File: config.mk
export PLATFORM = asap7
export DESIGN_NAME = butterfly_multiplier
export DESIGN_NICKNAME = d
export VERILOG_FILES = /design/src/rtl/butterfly_multiplier.sv
export SDC_FILE = /design/constraint.sdc
export NUM_CORES = 1
export LEC_CHECK = 0
export BUFFER_PORTS_ARGS = -buffer_cell BUFx2_ASAP7_75t_R
export CORE_MARGIN = 3
export CORE_UTILIZATION = 40
export CORNER = TC
export DETAILED_ROUTE_END_ITERATION = 8
export SYNTH_ARGS = -nofsm -noshare
export SYNTH_HDL_FRONTEND = slang
export SYNTH_SLANG_ARGS = --single-unit
File: constraint.sdc
# times in ps, capacitances in fF
create_clock -name clk -period 633 [get_ports clk]
set_clock_uncertainty 15 [all_clocks]
set_input_delay 63.3 -clock clk [delete_from_list [all_inputs] [get_ports clk]]
set_output_delay 63.3 -clock clk [all_outputs]
set_load 1 [all_outputs]
File: src/rtl/butterfly_multiplier.sv
// Sequential signed shift-add multiplier with fixed-point scaling and saturation.
// A request is accepted only in IDLE; the magnitudes of the operands are latched
// and accumulated LSB-first over WIDTH cycles. The sign is applied in FINAL,
// then a guard window blocks new requests before the FSM returns to IDLE.
//
// Handshake: MULEN is a level request sampled only in IDLE. Each accepted
// request produces exactly one reg_MUL pulse, one cycle wide, unless rst
// intervenes. product/product_full/ovf are meaningful while reg_MUL=1;
// product and product_full then hold until the next result.
module butterfly_multiplier #(
    parameter int WIDTH        = 8,
    parameter int FRAC_BITS    = 0,
    parameter int GUARD_CYCLES = 1
) (
    input  logic                 clk,
    input  logic                 rst,
    input  logic                 MULEN,
    input  logic [WIDTH-1:0]     c,
    input  logic [WIDTH-1:0]     d,
    output logic [WIDTH-1:0]     product,
    output logic                 reg_MUL,
    output logic [2*WIDTH-1:0]   product_full,
    output logic                 ovf,
    output logic                 busy,
    output logic [1:0]           dbg_state_o
);

    typedef enum logic [1:0] {
        S_IDLE  = 2'd0,
        S_BUSY  = 2'd1,
        S_FINAL = 2'd2,
        S_GUARD = 2'd3
    } state_e;

    // One counter serves both the iteration count and the guard window.
    localparam int CNT_MAX = (WIDTH > GUARD_CYCLES) ? WIDTH : GUARD_CYCLES;
    localparam int CNT_W   = $clog2(CNT_MAX + 1);
    localparam logic [CNT_W-1:0] LAST_ITER  = CNT_W'(WIDTH - 1);
    localparam logic [CNT_W-1:0] LAST_GUARD = CNT_W'(GUARD_CYCLES - 1);

    localparam logic [WIDTH-1:0]   ONE_W  = {{(WIDTH-1){1'b0}}, 1'b1};
    localparam logic [2*WIDTH-1:0] ONE_2W = {{(2*WIDTH-1){1'b0}}, 1'b1};

    // Saturation bounds expressed at full product width.
    localparam logic signed [2*WIDTH-1:0] SAT_MAX = {{(WIDTH+1){1'b0}}, {(WIDTH-1){1'b1}}};
    localparam logic signed [2*WIDTH-1:0] SAT_MIN = {{(WIDTH+1){1'b1}}, {(WIDTH-1){1'b0}}};

    state_e               state_q, state_d;
    logic                 sign_q, sign_d;
    logic [2*WIDTH-1:0]   mcand_q, mcand_d;
    logic [WIDTH-1:0]     mplier_q, mplier_d;
    logic [2*WIDTH-1:0]   acc_q, acc_d;
    logic [CNT_W-1:0]     cnt_q, cnt_d;
    logic [WIDTH-1:0]     product_q, product_d;
    logic [2*WIDTH-1:0]   full_q, full_d;
    logic                 reg_mul_q, reg_mul_d;
    logic                 ovf_q, ovf_d;

    logic [WIDTH-1:0]          c_mag, d_mag;
    logic signed [2*WIDTH-1:0] p_full;
    logic signed [2*WIDTH-1:0] s_full;
    logic                      sat_hi, sat_lo;
    logic [WIDTH-1:0]          sat_val;

    // Operand magnitudes; the most negative value maps to 2^(WIDTH-1) unsigned.
    always_comb begin
        c_mag = c[WIDTH-1] ? ((~c) + ONE_W) : c;
        d_mag = d[WIDTH-1] ? ((~d) + ONE_W) : d;
    end

    // Signed product, floor scaling and saturation of the finished accumulator.
    always_comb begin
        p_full  = sign_q ? ((~acc_q) + ONE_2W) : acc_q;
        s_full  = p_full >>> FRAC_BITS;
        sat_hi  = (s_full > SAT_MAX);
        sat_lo  = (s_full < SAT_MIN);
        sat_val = s_full[WIDTH-1:0];
        if (sat_hi) begin
            sat_val = {1'b0, {(WIDTH-1){1'b1}}};
        end else if (sat_lo) begin
            sat_val = {1'b1, {(WIDTH-1){1'b0}}};
        end
    end

    // Next-state and datapath updates; strobe and flag default low every cycle.
    always_comb begin
        state_d   = state_q;
        sign_d    = sign_q;
        mcand_d   = mcand_q;
        mplier_d  = mplier_q;
        acc_d     = acc_q;
        cnt_d     = cnt_q;
        product_d = product_q;
        full_d    = full_q;
        reg_mul_d = 1'b0;
        ovf_d     = 1'b0;
        unique case (state_q)
            S_IDLE: begin
                if (MULEN) begin
                    sign_d   = c[WIDTH-1] ^ d[WIDTH-1];
                    mcand_d  = {{WIDTH{1'b0}}, c_mag};
                    mplier_d = d_mag;
                    acc_d    = '0;
                    cnt_d    = '0;
                    state_d  = S_BUSY;
                end
            end
            S_BUSY: begin
                acc_d    = acc_q + (mplier_q[0] ? mcand_q : '0);
                mcand_d  = mcand_q << 1;
                mplier_d = mplier_q >> 1;
                if (cnt_q == LAST_ITER) begin
                    cnt_d   = '0;
                    state_d = S_FINAL;
                end else begin
                    cnt_d = cnt_q + 1'b1;
                end
            end
            S_FINAL: begin
                product_d = sat_val;
                full_d    = p_full;
                ovf_d     = sat_hi | sat_lo;
                reg_mul_d = 1'b1;
                cnt_d     = '0;
                state_d   = S_GUARD;
            end
            S_GUARD: begin
                if (cnt_q == LAST_GUARD) begin
                    cnt_d   = '0;
                    state_d = S_IDLE;
                end else begin
                    cnt_d = cnt_q + 1'b1;
                end
            end
            default: state_d = S_IDLE;
        endcase
    end

    // State and datapath registers, cleared asynchronously by rst.
    always_ff @(posedge clk or posedge rst) begin
        if (rst) begin
            state_q   <= S_IDLE;
            sign_q    <= 1'b0;
            mcand_q   <= '0;
            mplier_q  <= '0;
            acc_q     <= '0;
            cnt_q     <= '0;
            product_q <= '0;
            full_q    <= '0;
            reg_mul_q <= 1'b0;
            ovf_q     <= 1'b0;
        end else begin
            state_q   <= state_d;
            sign_q    <= sign_d;
            mcand_q   <= mcand_d;
            mplier_q  <= mplier_d;
            acc_q     <= acc_d;
            cnt_q     <= cnt_d;
            product_q <= product_d;
            full_q    <= full_d;
            reg_mul_q <= reg_mul_d;
            ovf_q     <= ovf_d;
        end
    end

    assign product      = product_q;
    assign product_full = full_q;
    assign reg_MUL      = reg_mul_q;
    assign ovf          = ovf_q;
    assign busy         = (state_q != S_IDLE);
    assign dbg_state_o  = state_q;

endmodule

==> qor.txt, run 1 <==
Routed WL per cell: 2.20 µm
final cell count without fillers: 817
clock-pin slew on the worst setup and hold paths: 23 ps
H-tree lvl count: 3
WP data arrival: 522 ps
share of post-route cells with drive strength above 1: 31.4%
end-of-flow core utilization: 44.9%
Ant. Diodes: 0
final period utilization: 77.4%
RePlAce Congestion: 0.553
DP HPWL: 1320 µm
number of global-route vias before repair: 5541
Post-Syn Area: 84.2 µm²
fin worst setup slack: 143 ps
Worst Reg-to-Reg Cells: 9
Leakage: 63.6 nW
CP Max Fanout: 47
largest net degree at the start of global routing: 73
Cell variety after synth: 45
DR iter-0 viols: 153
Post-Place Cell Area: 89.6 µm²
vias per cell: 7.53
# port buffers: 47
most common cell in the netlist: DFFASRHQNx1
Starting Density: 41.4%
Post-Place Worst Slack: 144 ps
Hold Path Origin: c[0]
Slew headroom: 31.1%
CTS resizes: 0
Nets: 728
post-route ant nets: 0
Hold Fails Final Rpt: 0
Synth Flop Type: DFFASRHQNx1
Seq/Total Area, Yosys: 32.4%
Area growth syn-to-layout: 8.47%
total grt overflow: 0
Slew @ Worst Pin: 220 ps
FF-to-FF Start: mplier_q[0]$_DFFE_PP0P_
global-route wire length before repair: 2820 µm
CTS Buf Count: 9
CTS tree: built
core area: 203 µm²
vias: 6148
Crit. End Element: flop
Gate Count Post-Synth: 630
Die Wd: 20.5 µm
Tot GR Track Use: 5.10%
Yosys warnings: 1
Min-Delay Path Class: in2reg
Setup TNS: 0 ps
Hold EP: mcand_q[0]$_DFFE_PP0P_
die area: 420 µm²
Tot Pwr: 822 µW
top-area cell type share of the netlist area: 32.4%
worst skew pair latency: 64 ps
Worst VDD drop: 0.00264 V
Finished Cell Area: 91.3 µm²
Final Setup Violations: 0
DRC viols: 0
wirelength, routed: 1790 µm
Syn Area/Cell: 0.134 µm²
synthesized flop and latch total: 72
CP startpoint kind: flop
root buffer cell: BUFx4
max cap viols: 0
Hold WS: 4.12 ps
worst r2r dst: acc_q[10]$_DFFE_PP0P_
outcome: finished, final reports clean
clk sink count: 72
Fillers: 1075
hold-fix buffer count after cts: 0
min cycle time layout: 490 ps
First-pass DRT Iterations: 3
unrepaired setup endpoints after global routing: no
top area cells in the synthesized netlist: DFFASRHQNx1 (32%), XNOR2x2 (7.4%), AO21x1 (5.1%)
dpl cells: 801
IO Pins: 48
Post-CTS Setup Inserts: 0
Die Y: 20.5 µm
flop-to-flop setup slack: 143 ps
asr flop ratio synth: 100%
maximum clock rate: 2040 MHz
hold path cells: 3
Post-synth top cells: DFFASRHQNx1 (72), INVx1 (71), AO21x1 (49), BUFx2 (43), XNOR2x2 (39)
area leader, netlist: DFFASRHQNx1
Rows: 52
Slew Viols, Final: 0
CP Class: reg2reg
Worst EP required: 665 ps
PD cells: 9000 nW/µm²
CTS Buffer Depth: 2
cell families (layout without fill, tap and decap cells):
kind of cell	count (synthesis)	after routing	synth area share (%)
AO/OA/AOI/OAI	179	179	26.2
adder cells (fa/ha/maj)	11	11	1.80
flip-flops	72	72	32.4
other	1	72	0.0520
XOR/XNOR	45	45	8.59
buffers and inverters	128	140	9.22
AND/OR/NAND/NOR	194	194	21.8
power breakdown:
group | internal (mW) | switching, mW | total, mW | leakage (nW)
clock network | 0.0406 | 0.0493 | 0.0898 | 2.00
logic | 0.230 | 0.242 | 0.471 | 50.2
registers | 0.182 | 0.0786 | 0.261 | 11.4
total | 0.452 | 0.370 | 0.822 | 63.6
placed cells by master, fill, tap and decap left out, types with 18 or more instances in the layout:
| cell | n |
|---|---|
| NOR2x1 | 34 |
| NAND2x1 | 24 |
| AO221x1 | 18 |
| AO21x1 | 49 |
| OA21x2 | 22 |
| OR3x1 | 24 |
| AND3x1 | 19 |
| DFFASRHQNx1 | 72 |
| TIEHIx1 | 72 |
| AND2x2 | 30 |
| XNOR2x2 | 39 |
| BUFx2 | 48 |
| INVx1 | 70 |
flip-flops by register name, indices dropped and copies added (netlist names):
| signal | cells |
|---|---|
| reg_MUL | 1 |
| mcand_q | 16 |
| acc_q | 16 |
| cnt_q | 4 |
| dbg_state_o | 2 |
| mplier_q | 8 |
| ovf | 1 |
| product_full | 15 |
| product | 8 |
| sign_q | 1 |
cell type report:
| cell class | instances | area [µm²] | area share [%] |
|---|---|---|---|
| Multi-Input combinational cell | 429 | 49.1 | 53.8 |
| Sequential cell | 72 | 27.3 | 29.9 |
| Timing Repair Buffer | 53 | 3.95 | 4.33 |
| Tie cell | 72 | 3.15 | 3.45 |
| Inverter | 71 | 3.12 | 3.42 |
| Tap cell | 104 | 3.03 | 3.32 |
| Clock buffer | 12 | 1.34 | 1.47 |
| Clock inverter | 4 | 0.335 | 0.367 |
critical path, stage by stage, from the launching register on:
cell,delay [ps]
DFFASRHQNx1,88
BUFx3,73
NOR2x1,38
OA21x2,34
AO221x1,37
AO32x1,41
AO221x1,53
NAND3x1,31
AND4x1,34
AO221x1,21
layer usage:
metal / GRT usage [%] / wire length, µm / vias to the layer above
M1: - / - / 2307
M2: 12.2 / 756 / 3496
M3: 9.62 / 835 / 313
M4: 1.52 / 146 / 32
M5: 1.47 / 56 / 0
M6: 0 / 0 / 0
M7: 0 / 0 / -
worst max-delay path by stage:
| stage | from | to | slack (ps) | cells past startpoint |
|---|---|---|---|---|
| after floorplan | mplier_q[0]$_DFFE_PP0P_ | acc_q[10]$_DFFE_PP0P_ | 113 | 14 |
| after global placement | mplier_q[0]$_DFFE_PP0P_ | acc_q[10]$_DFFE_PP0P_ | 153 | 9 |
| after detailed placement | mplier_q[0]$_DFFE_PP0P_ | acc_q[10]$_DFFE_PP0P_ | 144 | 9 |
| after CTS | mplier_q[0]$_DFFE_PP0P_ | acc_q[10]$_DFFE_PP0P_ | 144 | 9 |
| after global routing | mplier_q[0]$_DFFE_PP0P_ | acc_q[10]$_DFFE_PP0P_ | 130 | 9 |
| final | mplier_q[0]$_DFFE_PP0P_ | acc_q[10]$_DFFE_PP0P_ | 143 | 9 |
Power figures use the tool's default switching activity.
==> run 2: changes to the inputs <==
Clock period 633 ps to 490 ps, I/O delays scaled along.
==> qor.txt, run 2 (synthesis gave the netlist of run 1 again) <==
largest net degree at the start of global routing: 73 (unchanged)
First-pass DRT Iterations: 4 (+1)
final period utilization: 89.6% (+12 points)
Leakage: 66.6 nW (+4.7%)
DP HPWL: 1380 µm (+4.5%)
Worst EP required: 522 ps (-143 ps)
CP Max Fanout: 6 (-87%)
CTS Buffer Depth: 2 (unchanged)
most frequent cells in the layout: DFFASRHQNx1 (72), TIEHIx1 (72), INVx1 (70)
Final Setup Violations: 0 (unchanged)
DRC viols: 0 (unchanged)
Worst VDD drop: 0.00331 V (+25%)
internal power: 610 µW (+35%)
Finished Cell Area: 93.1 µm² (+2.0%)
Slew Viols, Final: 0 (unchanged)
Tot GR Track Use: 5.28% (+0.18 points)
Fillers: 1035 (-3.7%)
clk sink count: 72 (unchanged)
Post-Place Worst Slack: 53.1 ps (-91.0 ps)
CP cell instances: OR2x2 -> FAx1 -> AND4x1 -> AO221x1 -> AO221x1 -> AO221x1 -> AO21x1 -> AND4x1 -> AO221x1
Clk network pwr share: 11.8% (+0.9 points)
CP top delay family: compound AO/OA/AOI/OAI gates
share of post-route cells with drive strength above 1: 33.1% (+1.7 points)
Tot Pwr: 1.09 mW (+33%)
DR iter-0 viols: 215 (+41%)
die area: 420 µm² (unchanged)
Min-Delay Path Class: in2reg
Crit. End Element: flop
CP peak stage delay: 81 ps (-8 ps)
Setup TNS: 0 ps (unchanged)
Post-Place Cell Area: 90.8 µm² (+1.3%)
CTS Buf Count: 9 (unchanged)
Hold Fails Final Rpt: 0 (unchanged)
slowest CP cell: DFFASRHQNx1
Die Wd: 20.5 µm (unchanged)
Post-CTS Setup Inserts: 0 (unchanged)
total grt overflow: 0 (unchanged)
core area: 203 µm² (unchanged)
Starting Density: 41.4% (unchanged)
Nets: 746 (+2.5%)
Die Y: 20.5 µm (unchanged)
WP data arrival: 471 ps (-51 ps)
CP Class: reg2reg
sequential power share: 28.8% (-2.9 points)
crit-path most repeated cell: AO221x1
Hold WS: 8.31 ps (+4.19 ps)
fin worst setup slack: 50.8 ps (-92.1 ps)
maximum clock rate: 2280 MHz (+12%)
Area growth syn-to-layout: 10.6%
vias per cell: 7.37 (-2.0%)
vias: 6155 (+0.11%)
H-tree lvl count: 3 (unchanged)
Comb pwr share: 59.3% (+1.9 points)
number of global-route vias before repair: 5584 (+0.78%)
P_sw: 483 µW (+31%)
global-route wire length before repair: 2900 µm (+3.0%)
Slew headroom: 21.4% (-9.7 points)
Routed WL per cell: 2.21 µm (+0.52%)
unrepaired setup endpoints after global routing: no
PD cells: 11800 nW/µm² (+31%)
CTS resizes: 0 (unchanged)
Sw Share: 44.2% (-0.80 points)
CP Buf/Inv Count: 0 (-1)
max cap viols: 0 (unchanged)
worst skew pair latency: 65 ps (about the same)
# port buffers: 47 (unchanged)
clock-pin slew on the worst setup and hold paths: 23 ps (about the same)
wirelength, routed: 1840 µm (+2.7%)
outcome: finished, final reports clean
Slew @ Worst Pin: 252 ps (+31.2 ps)
post-route ant nets: 0 (unchanged)
CTS tree: built
CP startpoint kind: flop
root buffer cell: BUFx4
IO Pins: 48 (unchanged)
Rows: 52 (unchanged)
Ant. Diodes: 0 (unchanged)
RePlAce Congestion: 0.563 (+1.7%)
min cycle time layout: 439 ps (-50.9 ps)
-- run 2: area by class of cell --
cell class / instances / area (µm²) / share of cell area [%]
inverter: 71 / 3.12 / 3.35
clock inverter: 3 / 0.262 / 0.282
multi-input combinational: 429 / 49.1 / 52.7
tie: 72 / 3.15 / 3.38
clock buffer: 13 / 1.65 / 1.77
tap: 104 / 3.03 / 3.26
timing repair buffer: 71 / 5.51 / 5.92
sequential: 72 / 27.3 / 29.3
-- run 2: what timing repair did --
action                                  in CTS  in global routing
endpoints found under the setup margin       0                  0
hold endpoints to repair                     3                  0
hold buffers                                 5                  0
-- run 2: power groups by stage --
| stage | Clock (mW) | Combinational, mW | Sequential, mW |
|---|---|---|---|
| 2_1_floorplan | 0 | 0.627 | 0.269 |
| 3_3_place_gp | 0 | 0.646 | 0.318 |
| 3_5_place_dp | 0 | 0.652 | 0.321 |
| 4_1_cts | 0.132 | 0.654 | 0.316 |
| 5_1_grt | 0.137 | 0.684 | 0.322 |
| 6_report | 0.129 | 0.649 | 0.316 |
-- run 2: path summary, 6_finish.rpt --
kind	from	to	slack [ps]	cells past startpoint
setup / recovery	mcand_q[1]$_DFFE_PP0P_	acc_q[10]$_DFFE_PP0P_	51	9
hold reg to reg	mplier_q[7]$_DFFE_PP0P_	mplier_q[7]$_DFFE_PP0P_	42	1
setup reg to reg	mcand_q[1]$_DFFE_PP0P_	acc_q[10]$_DFFE_PP0P_	51	9
min in group asynchronous	rst	product_full[1]$_DFFE_PP0P_	16	3
max in group asynchronous	rst	mcand_q[13]$_DFFE_PP0P_	369	3
hold / removal	c[0]	mcand_q[0]$_DFFE_PP0P_	8	4
-- run 2: layer usage --
| metal | part of all wire (%) | vias up | wire length (µm) | GRT usage [%] |
|---|---|---|---|---|
| M2 | 41 | 3444 | 753 | 12.5 |
| M7 | 0 | - | 0 | 0 |
| M6 | 0 | 0 | 0 | 0 |
| M1 | - | 2343 | - | - |
| M3 | 47 | 332 | 862 | 10.0 |
| M5 | 3.7 | 0 | 68 | 1.69 |
| M4 | 8.6 | 36 | 158 | 1.50 |
-- run 2: per-stage QoR --
step,util (%),cells
6_report,45.8,835
5_1_grt,45.8,835
4_1_cts,45.8,835
3_5_place_dp,44.7,814
3_3_place_gp,44.7,814
2_1_floorplan,-,701
-- run 2: tightest hold or removal path: cells and delay by family --
family	cells	cell delay (ps)
buffers and inverters	3	45
AOI/OAI and AO/OA	1	9
==> run 3: changes to the inputs <==
Settings changed: ABC_AREA set to 0, REMOVE_ABC_BUFFERS set to 1.
==> qor.txt, run 3 (synthesis gave the netlist of run 1 again) <==
outcome: finished, final reports clean
Rows: 52 (unchanged)
Die Y: 20.5 µm (unchanged)
CP Launch Point: mcand_q[1]$_DFFE_PP0P_
Slew headroom: 27.0% (+5.6 points)
DRC viols: 0 (unchanged)
largest net degree at the start of global routing: 53 (-27%)
Worst VDD drop: 0.00283 V (-14%)
Setup TNS: 0 ps (unchanged)
clock-pin slew on the worst setup and hold paths: 22 ps (about the same)
Area growth syn-to-layout: 10.3%
flop-to-flop setup slack: 51 ps (about the same)
Hold WS: 6.90 ps (-1.41 ps)
H-tree lvl count: 3 (unchanged)
DP HPWL: 1380 µm (+0.18%)
CTS resizes: 0 (unchanged)
final period utilization: 89.5% (-0.13 points)
Leakage: 66.4 nW (-0.32%)
# port buffers: 47 (unchanged)
Tot GR Track Use: 5.28% (about the same)
end-of-flow core utilization: 45.7% (-0.11 points)
worst skew pair latency: 65 ps (about the same)
FF-to-FF Start: mcand_q[1]$_DFFE_PP0P_
share of post-route cells with drive strength above 1: 32.8% (-0.28 points)
Hold EP: mcand_q[0]$_DFFE_PP0P_
CTS Buf Count: 9 (unchanged)
final cell count without fillers: 832 (-0.36%)
unrepaired setup endpoints after global routing: no
Fillers: 1043 (+0.77%)
crit-path most repeated cell: AO221x1
instance count on the critical path: 9 (unchanged)
Slew Viols, Final: 0 (unchanged)
max cap viols: 0 (unchanged)
Crit. End Element: flop
CP startpoint kind: flop
Ant. Diodes: 0 (unchanged)
total grt overflow: 0 (unchanged)
Worst EP required: 522 ps (about the same)
post-route ant nets: 0 (unchanged)
number of global-route vias before repair: 5589 (+0.090%)
CP cell instances: OR2x2 -> FAx1 -> OA21x2 -> AO221x1 -> AO221x1 -> AO221x1 -> AO21x1 -> AND4x1 -> AO221x1
Worst Reg-to-Reg Cells: 9 (unchanged)
DR iter-0 viols: 158 (-27%)
CTS Buffer Depth: 2 (unchanged)
core area: 203 µm² (unchanged)
Final Setup Violations: 0 (unchanged)
CP Class: reg2reg
Starting Density: 41.4% (unchanged)
slowest CP cell: DFFASRHQNx1
Slew @ Worst Pin: 234 ps (-17.9 ps)
wirelength, routed: 1850 µm (+0.16%)
Die Wd: 20.5 µm (unchanged)
dpl cells: 813 (-0.12%)
Hold Fails Final Rpt: 0 (unchanged)
vias per cell: 7.36 (-0.19%)
CP peak stage delay: 80 ps (about the same)
min cycle time layout: 439 ps (-0.624 ps)
worst r2r dst: acc_q[10]$_DFFE_PP0P_
PD cells: 11700 nW/µm² (-0.47%)
vias: 6121 (-0.55%)
hold path cells: 4 (unchanged)
Tot Pwr: 1.09 mW (-0.72%)
CP Max Fanout: 6 (unchanged)
Hold Path Origin: c[0]
CP top delay family: compound AO/OA/AOI/OAI gates
CP Buf/Inv Count: 0 (unchanged)
Min-Delay Path Class: in2reg
Post-CTS Setup Inserts: 0 (unchanged)
WP data arrival: 471 ps (about the same)
RePlAce Congestion: 0.552 (-1.9%)
global-route wire length before repair: 2900 µm (-0.21%)
IO Pins: 48 (unchanged)
maximum clock rate: 2280 MHz (+0.14%)
most frequent cells in the layout: DFFASRHQNx1 (72), TIEHIx1 (72), INVx1 (70)
clk sink count: 72 (unchanged)
CTS tree: built
Routed WL per cell: 2.22 µm (+0.52%)
root buffer cell: BUFx4
First-pass DRT Iterations: 3 (-1)
die area: 420 µm² (unchanged)
Nets: 745 (-0.13%)
run 3: cell types whose count changed in the layout (fill, tap and decap cells not counted), sizes merged:
cell	before	now
BUF	84	83
INV	74	72
run 3: worst reg2reg max path, stage by stage, from the launching register on:
cell and delay (ps):
DFFASRHQNx1 80, OR2x2 37, FAx1 42, OA21x2 38
AO221x1 34, AO221x1 34, AO221x1 56, AO21x1 33
AND4x1 31, AO221x1 21
run 3: how the worst max path moves through the flow:
stage / end
after floorplan: acc_q[10]$_DFFE_PP0P_
after global placement: acc_q[10]$_DFFE_PP0P_
after detailed placement: acc_q[10]$_DFFE_PP0P_
after CTS: acc_q[10]$_DFFE_PP0P_
after global routing: acc_q[10]$_DFFE_PP0P_
final: acc_q[10]$_DFFE_PP0P_
run 3: where the power goes:
part	switching (mW)	internal, mW	leakage (nW)
Clock	0.0604	0.0618	2.19
Combinational	0.334	0.310	52.8
Sequential	0.0856	0.235	11.4
Total	0.479	0.607	66.4
run 3: final cells by class:
class,instances,area [µm²],area share (%)
tie cells,72,3.15,3.39
well taps,104,3.03,3.27
multi-input cells,429,49.1,52.8
clock inverters,1,0.102,0.110
clock buffers,13,1.60,1.73
repair buffers,70,5.48,5.90
flip-flops and latches,72,27.3,29.4
inverters,71,3.12,3.36
run 3: stage by stage:
stage	setup slack (ps)	area, µm²
global placement	59.9	90.8
CTS	53.5	92.9
floorplan	-101	82.6
global route	42.6	92.9
finish	51.4	92.9
detailed placement	54.7	90.8
run 3: metal layers:
layer | vias to the layer above | global-route usage, % | routed length, µm
M7 | - | 0 | 0
M6 | 0 | 0 | 0
M5 | 0 | 1.58 | 59
M4 | 33 | 1.57 | 142
M3 | 306 | 10.3 | 892
M2 | 3443 | 12.1 | 752
M1 | 2339 | - | -
run 3: what timing repair did:
item | 4_1_cts | 5_1_grt
endpoints found under the hold margin | 3 | 0
endpoints found under the setup margin | 0 | 0
hold buffers | 5 | 0
